[config.mk]
export PLATFORM = asap7
export DESIGN_NAME = shapool_job_loader
export DESIGN_NICKNAME = d
export VERILOG_FILES = /design/src/rtl/shapool_job_loader.sv
export SDC_FILE = /design/constraint.sdc
export NUM_CORES = 1
export LEC_CHECK = 0
export BUFFER_PORTS_ARGS = -buffer_cell BUFx4_ASAP7_75t_R
export CORE_UTILIZATION = 50
export CORNER = WC
export CTS_CLUSTER_SIZE = 24
export DETAILED_ROUTE_END_ITERATION = 10
export PLACE_DENSITY = 0.82
export SYNTH_ARGS = -nofsm -noshare
export SYNTH_HDL_FRONTEND = slang
export SYNTH_SLANG_ARGS = --single-unit
[constraint.sdc]
# times in ps, capacitances in fF
create_clock -name hwclk -period 440 [get_ports hwclk]
set_clock_uncertainty 5 [all_clocks]
set_input_delay 44 -clock hwclk [delete_from_list [all_inputs] [get_ports hwclk]]
set_output_delay 44 -clock hwclk [all_outputs]
set_load 1 [all_outputs]
[src/rtl/shapool_job_loader.sv]
// Serial job intake for the shapool hashing core: oversampled broadcast/daisy shift-in, commit, valid/ready hand-off.
// Optional readback of the previous broadcast job on data_out: define SHAPOOL_LOADER_READBACK_EN.
//
// state    | meaning
// ---------+------------------------------------------------------------
// S_IDLE   | no frame in progress, counters at 0
// S_LOAD_G | shifting broadcast bits into global_sr
// S_LOAD_D | shifting daisy bits, waiting for daisy_sel to fall
// S_COMMIT | one cycle: check bit counts, publish job or flag framing error
// S_PEND   | job_valid high, outputs frozen until job_ready
module shapool_job_loader #(
    parameter int GLOBAL_BITS = 352,
    parameter int DAISY_BITS  = 8,
    parameter int SYNC_STAGES = 2
) (
    input  logic                  hwclk,
    input  logic                  reset_in,
    input  logic                  data_clk,
    input  logic                  data_in,
    input  logic                  daisy_sel,
    input  logic                  daisy_in,
    output logic                  daisy_out,
    input  logic                  job_ready,
    output logic                  job_valid,
    output logic [255:0]          job_midstate,
    output logic [95:0]           job_data,
    output logic [DAISY_BITS-1:0] nonce_prefix,
    output logic                  frame_error,
    output logic                  data_out,
    output logic                  data_out_en
);

    localparam int GW = $clog2(GLOBAL_BITS + 2);
    localparam int DW = $clog2(DAISY_BITS + 2);
    localparam logic [GW-1:0] G_FULL = GW'(GLOBAL_BITS);
    localparam logic [GW-1:0] G_SAT  = GW'(GLOBAL_BITS + 1);
    localparam logic [DW-1:0] D_FULL = DW'(DAISY_BITS);
    localparam logic [DW-1:0] D_SAT  = DW'(DAISY_BITS + 1);

    typedef enum logic [2:0] {
        S_IDLE   = 3'd0,
        S_LOAD_G = 3'd1,
        S_LOAD_D = 3'd2,
        S_COMMIT = 3'd3,
        S_PEND   = 3'd4
    } state_t;

    state_t state, state_nxt;

    logic [SYNC_STAGES-1:0] clk_sync, din_sync, sel_sync, dsy_sync;
    logic                   clk_hist, sel_hist;
    logic                   clk_s, din_s, sel_s, dsy_s;
    logic                   rise, sel_fall, g_shift, d_shift, overrun;

    logic [GLOBAL_BITS-1:0] global_sr;
    logic [DAISY_BITS-1:0]  daisy_sr, nonce_snap;
    logic [GW-1:0]          gcnt;
    logic [DW-1:0]          dcnt;

    logic in_commit, commit_ok, commit_bad, idle_err, d_count;

    always_ff @(posedge hwclk) begin
        if (reset_in) begin
            clk_sync <= '0;
            din_sync <= '0;
            sel_sync <= '0;
            dsy_sync <= '0;
            clk_hist <= 1'b0;
            sel_hist <= 1'b0;
        end else begin
            clk_sync <= {clk_sync[SYNC_STAGES-2:0], data_clk};
            din_sync <= {din_sync[SYNC_STAGES-2:0], data_in};
            sel_sync <= {sel_sync[SYNC_STAGES-2:0], daisy_sel};
            dsy_sync <= {dsy_sync[SYNC_STAGES-2:0], daisy_in};
            clk_hist <= clk_s;
            sel_hist <= sel_s;
        end
    end

    assign clk_s = clk_sync[SYNC_STAGES-1];
    assign din_s = din_sync[SYNC_STAGES-1];
    assign sel_s = sel_sync[SYNC_STAGES-1];
    assign dsy_s = dsy_sync[SYNC_STAGES-1];

    // Edge class comes from the synced daisy_sel of the same cycle.
    assign rise     = clk_s & ~clk_hist;
    assign sel_fall = sel_hist & ~sel_s;
    assign g_shift  = rise & ~sel_s & ~job_valid;
    assign d_shift  = rise & sel_s;
    assign overrun  = rise & ~sel_s & job_valid;

    always_ff @(posedge hwclk) begin
        if (reset_in) begin
            state <= S_IDLE;
        end else begin
            state <= state_nxt;
        end
    end

    always_comb begin
        state_nxt = state;
        case (state)
            S_IDLE:   if (g_shift)  state_nxt = S_LOAD_G;
            S_LOAD_G: if (d_shift)  state_nxt = S_LOAD_D;
            S_LOAD_D: if (sel_fall) state_nxt = S_COMMIT;
            S_COMMIT: state_nxt = commit_ok ? S_PEND : S_IDLE;
            S_PEND:   if (job_valid && job_ready) state_nxt = S_IDLE;
            default:  state_nxt = S_IDLE;
        endcase
    end

    always_comb begin
        in_commit  = (state == S_COMMIT);
        commit_ok  = in_commit && (gcnt == G_FULL) && (dcnt >= D_FULL);
        commit_bad = in_commit && !commit_ok;
        idle_err   = (state == S_IDLE) && sel_fall;
        d_count    = (state == S_LOAD_G) || (state == S_LOAD_D);
    end

    // Daisy bits keep moving while a job is pending so downstream devices can still load.
    always_ff @(posedge hwclk) begin
        if (reset_in) begin
            global_sr   <= '0;
            daisy_sr    <= '0;
            nonce_snap  <= '0;
            gcnt        <= '0;
            dcnt        <= '0;
            daisy_out   <= 1'b0;
            job_valid   <= 1'b0;
            frame_error <= 1'b0;
        end else begin
            if (g_shift) begin
                global_sr <= {global_sr[GLOBAL_BITS-2:0], din_s};
                if (gcnt != G_SAT) gcnt <= gcnt + 1'b1;
            end
            if (d_shift) begin
                daisy_sr <= {daisy_sr[DAISY_BITS-2:0], dsy_s};
                if (d_count && (dcnt != D_SAT)) dcnt <= dcnt + 1'b1;
            end
            daisy_out <= daisy_sr[DAISY_BITS-1];
            if (in_commit || idle_err) begin
                gcnt <= '0;
                dcnt <= '0;
            end
            if (commit_ok) begin
                job_valid   <= 1'b1;
                frame_error <= 1'b0;
                nonce_snap  <= daisy_sr;
            end
            if (commit_bad || idle_err || overrun) frame_error <= 1'b1;
            if (job_valid && job_ready) job_valid <= 1'b0;
        end
    end

    assign job_midstate = global_sr[GLOBAL_BITS-1:96];
    assign job_data     = global_sr[95:0];
    assign nonce_prefix = job_valid ? nonce_snap : daisy_sr;

`ifdef SHAPOOL_LOADER_READBACK_EN
    logic rb_bit;

    always_ff @(posedge hwclk) begin
        if (reset_in) begin
            rb_bit <= 1'b0;
        end else if (g_shift) begin
            rb_bit <= global_sr[GLOBAL_BITS-1];
        end
    end

    assign data_out_en = (state == S_LOAD_G);
    assign data_out    = rb_bit & data_out_en;
`else
    assign data_out    = 1'b0;
    assign data_out_en = 1'b0;
`endif

endmodule

After elaboration in Yosys (flattened, before gate mapping) --
Index checks and enable logic that the tools add are counted. Widths: inputs -> output; s select.
Storage, ports and cells: input port bits 7, register bits after elaboration 397, word-level logic and storage cells 65, output and inout port bits 365
Operators by class: muxes and demuxes 9, reductions and logical operators 18, eq/ne operators 11, $add $sub $neg 2, bitwise logic cells 9, order comparisons 1
Operator list (number):
- $mux 3 | 5
- $pmux 3 s5 | 1
- $add 9x1->9 const B | 1
- $eq 9x9->1 const B | 1
- $ne 9x9->1 const B | 1
- $mux 8 | 1
- $ne 2x2->1 const B | 4
- $and 1x1->1 | 6
- $eq 3x2->1 const B | 2
- $logic_and 1x1->1 | 6
- $add 4x1->4 const B | 1
- $ge 4x4->1 const B | 1
- $logic_or 1x1->1 | 4
- $ne 4x4->1 const B | 1
- $reduce_and 2->1 | 2
- $reduce_and 4->1 | 1
- $reduce_or 2->1 | 2
- $eq 3x1->1 const B | 1
- $eq 3x3->1 const B | 1
- $logic_not 3->1 | 1
- $not 1->1 | 3
- $mux 1 | 2
- $reduce_bool 2->1 | 1
- $logic_not 1->1 | 1

Logic depth before layout (Yosys ltp) --
Gate-level depths: netlist of the first run.
depth in word-level cells 8, depth in mapped cells 8, depth with buffers taken out 4

Least setup slack after synthesis of the first run --
No wires, ideal clock.
path type register to register, start point register clk_sync[1], end point register global_sr[285], arrival 381.8 ps, cell stages (with the launch flop) 8, setup time 27.6 ps, required time 407.4 ps, path slack 25.7 ps, period minus slack after synthesis 414.3 ps, cell sequence DFFHQNx1 > INVx2 > AND4x1 > BUFx6f > BUFx4f > BUFx2 > OA211x2 > BUFx2
Between the ends: cells in the longest elaborated chain, start to end 3
Ends and longest elaborated chain:
- from (decl) | RTL line 50 | logic [SYNC_STAGES-1:0] clk_sync, din_sync, sel_sync, dsy_sync;
- from (signal assigned) | RTL line 71 | clk_sync <= {clk_sync[SYNC_STAGES-2:0], data_clk};
- $and 1x1->1 | RTL line 86 | assign rise = clk_s & ~clk_hist;
- $and 1x1->1 (2 in a row) | RTL line 88 | assign g_shift = rise & ~sel_s & ~job_valid;
- to (signal assigned) | RTL line 133 | global_sr <= {global_sr[GLOBAL_BITS-2:0], din_s};
- to (decl) | RTL line 55 | logic [GLOBAL_BITS-1:0] global_sr;
No other way between the ends. A chain may end at the register's enable or synchronous reset.

Final worst setup path of the first run --
start point register job_valid, end point output port nonce_prefix[7]
Between the ends: cells in the longest elaborated chain, start to end 1
Ends and longest elaborated chain:
- from (decl) | RTL line 24 | output logic job_valid,
- from (signal assigned) | RTL line 129 | job_valid <= 1'b0;
- from (signal assigned) | RTL line 146 | job_valid <= 1'b1;
- from (signal assigned) | RTL line 151 | if (job_valid && job_ready) job_valid <= 1'b0;
- $mux 8 | RTL line 157 | assign nonce_prefix = job_valid ? nonce_snap : daisy_sr;
- to (decl) | RTL line 27 | output logic [DAISY_BITS-1:0] nonce_prefix,
No other way between the ends.

==> flow_summary.json, run 1 <==
{
  "clk_path_buf_depth": 3,
  "drv_slew": 0,
  "regToRegSetupSlack_ps": 20,
  "synth.area.top_cells": "DFFHQNx1 (43%), OA211x2 (16%), NAND2x1 (12%)",
  "cts_num_sinks": 397,
  "antennaDiodeCount": 0,
  "synth.most_common_cell": "DFFHQNx1",
  "ant_nets": 0,
  "critPathRequiredTime_ps": 391,
  "multiInputGateArea_um2": 86.3,
  "p_per_area_mw_per_mm2": 6450,
  "cp_max_fo": 8,
  "worstSetupPathType": "reg -> out",
  "grt_max_degree": 70,
  "power_mw": 1.79,
  "timing.slew.headroom": 0.530,
  "tightest_slew_ps": 150,
  "fin_crit_ps": 429,
  "first_pass_iters": 4,
  "htreeDepth": 1,
  "synthFlopType": "DFFHQNx1",
  "synth_commonest_cells": "DFFHQNx1 (397), INVx1 (382), NAND2x1 (375), OA211x2 (372), BUFx3 (310)",
  "core-area_um2": 529,
  "fin_setup_tns_ps": 0,
  "rsz0062_at_grt": "true",
  "fmax_mhz": 2330,
  "setup_slack_ps": 11.3,
  "min_path_type": "in -> reg",
  "drc": 0,
  "place_inst": 2208,
  "clk_latency_ps": 137,
  "io_buffers": 369,
  "setup_violations": 0,
  "syn_area_um2": 267,
  "grt-ovfl-total": 0,
  "vias": 15791,
  "cts_buffers": 23,
  "die_w_um": 25.1,
  "fp.dieH_um": 25.1,
  "root_buffer": "BUFx8",
  "ios": 372,
  "arrival_ps": 380,
  "synth_top_area_cell": "DFFHQNx1",
  "status": "finished clean",
  "cts_tree": "built",
  "async_reset_ff_frac": 0,
  "die_area_um2": 630,
  "ir_drop_mv": 2.76,
  "ys_seq_area_frac": 0.434,
  "fill_cells": 2397,
  "critical_path.startpoint_type": "flip-flop",
  "grt_usage": 0.0868,
  "wl_per_cell_um": 2.07,
  "hold_ws_ps": 24.9,
  "post-place-ws_ps": 28.9,
  "final_util": 0.525,
  "avgSynthCellArea_um2": 0.126,
  "place_hpwl_um": 3360,
  "ys_warn_count": 1,
  "critPathCaptureType": "output port",
  "cap_violations": 0,
  "rows": 85,
  "fin_area_um2": 278,
  "routed_via_density": 6.96,
  "yosysUniqueCellTypes": 36,
  "drt_wl_total_um": 4700,
  "syn_to_final_growth_pct": 4.11,
  "netlist_instances": 2127,
  "clk_pin_slew_ps": 24,
  "start_util": 0.505,
  "final-seq-area_um2": 116,
  "gp_congestion": 0.585,
  "grt_pass1_vias": 14846,
  "grt_pass1_wl_um": 7440,
  "synth-seq-cells": 397,
  "p_leak_nw": 4260,
  "placed_cell_area_um2": 266,
  "drive_above_1_share": 0.422,
  "drtIter0Drc": 451,
  "nets": 2091,
  "hold_viol_final": 0,
  "fin_cells": 2270,
  "synth_top_area_frac": 0.434,
  "post-route-period-util": 0.974
}
==> cell type report <==
class                           instances  share of cell area
Clock inverter                          5             0.00278
Timing Repair Buffer                  435               0.158
Tap cell                              170              0.0178
Multi-Input combinational cell        842               0.310
Inverter                              383              0.0607
Clock buffer                           36              0.0337
Tie cell                                2            0.000315
Sequential cell                       397               0.416
==> cell families (layout without fill, tap and decap cells) <==
logic type | count (synthesis) | count (layout) | share of synthesized area
compound gates | 401 | 401 | 0.175
flops | 397 | 397 | 0.434
simple gates | 439 | 439 | 0.146
buf+inv | 887 | 859 | 0.244
xor+xnor | 2 | 2 | 0.00120
other cells | 1 | 2 | 0.000164
==> cells in the final DEF (no fill, tap or decap), types with 2 or more instances in the layout <==
cell / Yosys / layout
AND2x2: 7 / 7
AND3x1: 13 / 13
AND4x1: 4 / 3
AOI211x1: 2 / 2
AOI21x1: 2 / 2
BUFx10: 0 / 5
BUFx16f: 0 / 20
BUFx2: 148 / 45
BUFx24: 0 / 2
BUFx3: 310 / 8
BUFx4: 0 / 365
BUFx4f: 2 / 5
BUFx5: 0 / 3
BUFx6f: 11 / 13
BUFx8: 0 / 5
DFFHQNx1: 397 / 397
INVx1: 382 / 380
INVx3: 0 / 2
NAND2x1: 375 / 371
NAND2x2: 1 / 5
NOR2x1: 9 / 9
OA211x2: 372 / 372
OA21x2: 14 / 14
OAI21x1: 6 / 6
OR2x2: 2 / 2
OR3x1: 15 / 15
OR4x1: 4 / 4
OR5x1: 3 / 3
TIELOx1: 1 / 2
XOR2x2: 2 / 2
==> flip-flops by register name, indices dropped and copies added (netlist names) <==
register / flops
global_sr: 352
gcnt: 9
daisy_sr: 8
nonce_snap: 8
dcnt: 4
state: 3
clk_sync: 2
din_sync: 2
dsy_sync: 2
sel_sync: 2
clk_hist: 1
daisy_out: 1
frame_error: 1
job_valid: 1
sel_hist: 1
==> final timing paths <==
kind | endpoint | startpoint | cells past startpoint
setup / recovery | nonce_prefix[7] | job_valid | 4
setup reg to reg | global_sr[87] | clk_sync[1] | 6
hold reg to reg | din_sync[1] | din_sync[0] | 1
hold / removal | clk_sync[0] | data_clk | 5
==> worst max-delay path, stage by stage (launching register included) <==
cell,delay [ps]
DFFHQNx1,97
BUFx6f,50
NAND2x1,22
OA21x2,38
BUFx4,35
==> what timing repair did <==
item,CTS,global route
hold buffers,16,1
resized for setup,7,13
pin swaps,0,3
hold endpoints to repair,17,1
endpoints found under the setup margin,3,12
setup buffers,0,3
gates cloned,1,0
==> power by group <==
part	switching (mW)	internal, mW
clock network	0.291	0.356
registers	0.0290	0.899
logic	0.0980	0.115
total	0.418	1.37
==> per-layer routing <==
layer	vias up	part of all wire	routed length [um]	global-route usage
M1	6263	-	-	-
M2	8412	0.38	1760	0.192
M3	876	0.49	2300	0.177
M4	240	0.097	457	0.0346
M5	0	0.038	179	0.0199
M6	0	0	0	0
M7	-	0	0	0
Note: power is estimated with default switching activity, not from simulation.
==> run 2: changes to the inputs <==
Settings changed: ABC_AREA set to 1, CAP_MARGIN set to 15, PLACE_DENSITY 0.82 to 0.83.
==> run 2 against run 1 <==
Net effect:
- first-iteration DRC count is 6.2% lower
- design area is 0.90% higher
- clock power is 1% lower
- critical endpoint is now global_sr[259]
- largest cell class unchanged
==> flow_summary.json, run 2 <==
{
  "status": "finished clean",
  "synthFlopType": "DFFHQNx1",
  "ys_warn_count": 1,
  "crit_chain": "INVx2 -> NAND2x2 -> NOR2x2 -> NAND2x2 -> BUFx8 -> OA21x2 -> OA21x2",
  "final_util": 0.613,
  "fp.dieH_um": 23.5,
  "ys_seq_area_frac": 0.501,
  "root_buffer": "BUFx8",
  "cpLargestDelayFamily": "simple AND/OR/NAND/NOR gates",
  "ir_drop_mv": 5.33,
  "grt-ovfl-total": 0,
  "switching_share": 0.229,
  "io_buffers": 369,
  "grt_usage": 0.0994,
  "drv_slew": 0,
  "cts_num_sinks": 397,
  "critical_path.startpoint_type": "flip-flop",
  "start_util": 0.506,
  "largest_reg_flops": 352,
  "largest_registers": "global_sr: 352 flops, gcnt: 9 flops",
  "grt_pass1_wl_um": 7460,
  "cts_tree": "built",
  "synth_commonest_cells": "OA21x2 (725), DFFHQNx1 (397), INVx1 (384), BUFx2 (63), BUFx3 (61)",
  "drive_above_1_share": 0.577,
  "drtIter0Drc": 423,
  "avgSynthCellArea_um2": 0.130,
  "synth_top_area_cell": "DFFHQNx1",
  "synth.most_common_cell": "OA21x2",
  "worstSetupPathType": "reg -> reg",
  "rsz0062_at_grt": "true",
  "grt_pass1_vias": 14552,
  "dr_wl_m4_um": 496,
  "critPathRequiredTime_ps": 541,
  "post-route-period-util": 0.982,
  "fin_cells": 2283,
  "htreeDepth": 1,
  "fin_setup_tns_ps": 0,
  "synth.area.top_cells": "DFFHQNx1 (50%), OA21x2 (32%), INVx1 (7.3%)",
  "m3RoutedLength_um": 2260,
  "timing.slew.headroom": 0.424,
  "power_frac_comb": 0.149,
  "crit_end": "global_sr[259]",
  "largest_register": "global_sr",
  "place_hpwl_um": 3420,
  "cts_buffers": 23,
  "critPathCaptureType": "flip-flop",
  "m2_length_um": 1820,
  "antennaDiodeCount": 0,
  "cpMaxStageDelayCell": "DFFHQNx1",
  "tightest_slew_ps": 184,
  "p_leak_nw": 4490,
  "syn_to_final_growth_pct": 21.3,
  "setup_violations": 0,
  "cap_violations": 0,
  "hold_viol_final": 0,
  "syn_area_um2": 231,
  "clk_latency_ps": 137,
  "nets": 2116,
  "regToRegSetupSlack_ps": 8,
  "clk_pin_slew_ps": 25,
  "ant_nets": 0,
  "grt_max_degree": 65,
  "rows": 79,
  "clk_path_buf_depth": 3,
  "fmax_mhz": 2310,
  "crit_cells": 7,
  "p_sw_mw": 0.416,
  "synth_top_area_frac": 0.501,
  "synth-seq-cells": 397,
  "place_inst": 2225,
  "routed_via_density": 7.05,
  "hold_ws_ps": 6.49,
  "async_reset_ff_frac": 0,
  "core-area_um2": 457,
  "cp_num_buf_inv": 2,
  "worst_r2r_startpoint": "clk_sync[1]",
  "die_w_um": 23.5,
  "max_stage_delay_ps": 90,
  "min_path_type": "in -> reg",
  "die_area_um2": 552,
  "layout_common_cells": "OA21x2 (725), DFFHQNx1 (397), INVx1 (383), BUFx4 (369), BUFx2 (38)",
  "yosysUniqueCellTypes": 27,
  "netlist_instances": 1772,
  "fin_crit_ps": 432,
  "rr_worst_depth": 7,
  "startpoint": "clk_sync[1]",
  "final_common_cell": "OA21x2",
  "power.internal_mw": 1.40,
  "p_per_area_mw_per_mm2": 6490,
  "drc": 0,
  "gp_congestion": 0.560,
  "cp_max_fo": 60,
  "drt_wl_total_um": 4740,
  "vias": 16105,
  "seqPwrFrac": 0.500,
  "r2r_end": "global_sr[259]",
  "arrival_ps": 534,
  "ios": 372,
  "wl_per_cell_um": 2.08,
  "first_pass_iters": 3,
  "power_frac_clock": 0.351
}
[run 2: cell count changes after synthesis, sizes merged, moves of 11 or more]
cell and delta:
AO21 +11, AOI21 +21, BUF -379, NAND2 -355, NOR2 +30, OA21 +711
OA211 -372, OR3 -14
[run 2: worst min path at each step]
| stage | from | end | slack (ps) | cells after the start |
|---|---|---|---|---|
| CTS | reset_in | global_sr[296] | 2 | 4 |
| global route | reset_in | global_sr[298] | 4 | 4 |
| global placement | din_sync[1] | global_sr[0] | 66 | 1 |
| floorplan | data_clk | clk_sync[0] | 50 | 1 |
| finish | reset_in | global_sr[297] | 6 | 4 |
| detailed placement | din_sync[1] | global_sr[0] | 66 | 1 |
[run 2: power groups by stage]
stage	Sequential [mW]	Clock [mW]	Combinational, mW
after floorplan	0.937	0	0.188
after global placement	0.938	0	0.265
after detailed placement	0.939	0	0.269
after CTS	0.911	0.645	0.272
after global routing	0.911	0.671	0.284
final	0.911	0.640	0.271
[run 2: layer usage]
metal,vias up,track usage,share of wire
M1,6279,-,-
M2,8693,0.234,0.38
M3,907,0.197,0.48
M4,226,0.0353,0.10
M5,0,0.0202,0.034
M6,0,0,0
M7,-,0,0
[run 2: through the flow]
stage	worst slack [ps]	area, um^2	total power [mW]
floorplan	45.9	231	1.12
global placement	13.7	269	1.20
global route	-1.01	280	1.87
CTS	1.02	280	1.83
detailed placement	10.0	269	1.21
finish	7.76	280	1.82
[run 2: kinds of logic after synthesis]
family / after synthesis / synth area share
AOI/OAI and AO/OA: 770 / 0.342
xor gates and xnor gates: 4 / 0.00277
buffers and inverters: 514 / 0.118
DFF: 397 / 0.501
other: 1 / 0.000189
and+or+nand+nor: 86 / 0.0370
[run 2: cell type report]
cell class | instances | area [um^2]
Clock buffer | 36 | 9.27
Inverter | 389 | 17.2
Multi-Input combinational cell | 860 | 88.2
Fill cell | 2178 | 177
Tie cell | 2 | 0.0875
Clock inverter | 5 | 0.714
Timing Repair Buffer | 436 | 44.6
Tap cell | 158 | 4.61
Sequential cell | 397 | 116
[run 2: repair_timing]
item                                    CTS  global route
setup buffers                             2             0
resized for setup                         4             3
hold buffers                             15             0
endpoints found under the setup margin   10            59
hold endpoints to repair                  7             0
cloned                                    0             0
[run 2: worst min-delay path, cell delays in order]
cell    delay, ps
BUFx4          30
INVx4          31
OA21x2         39
OA21x2         23
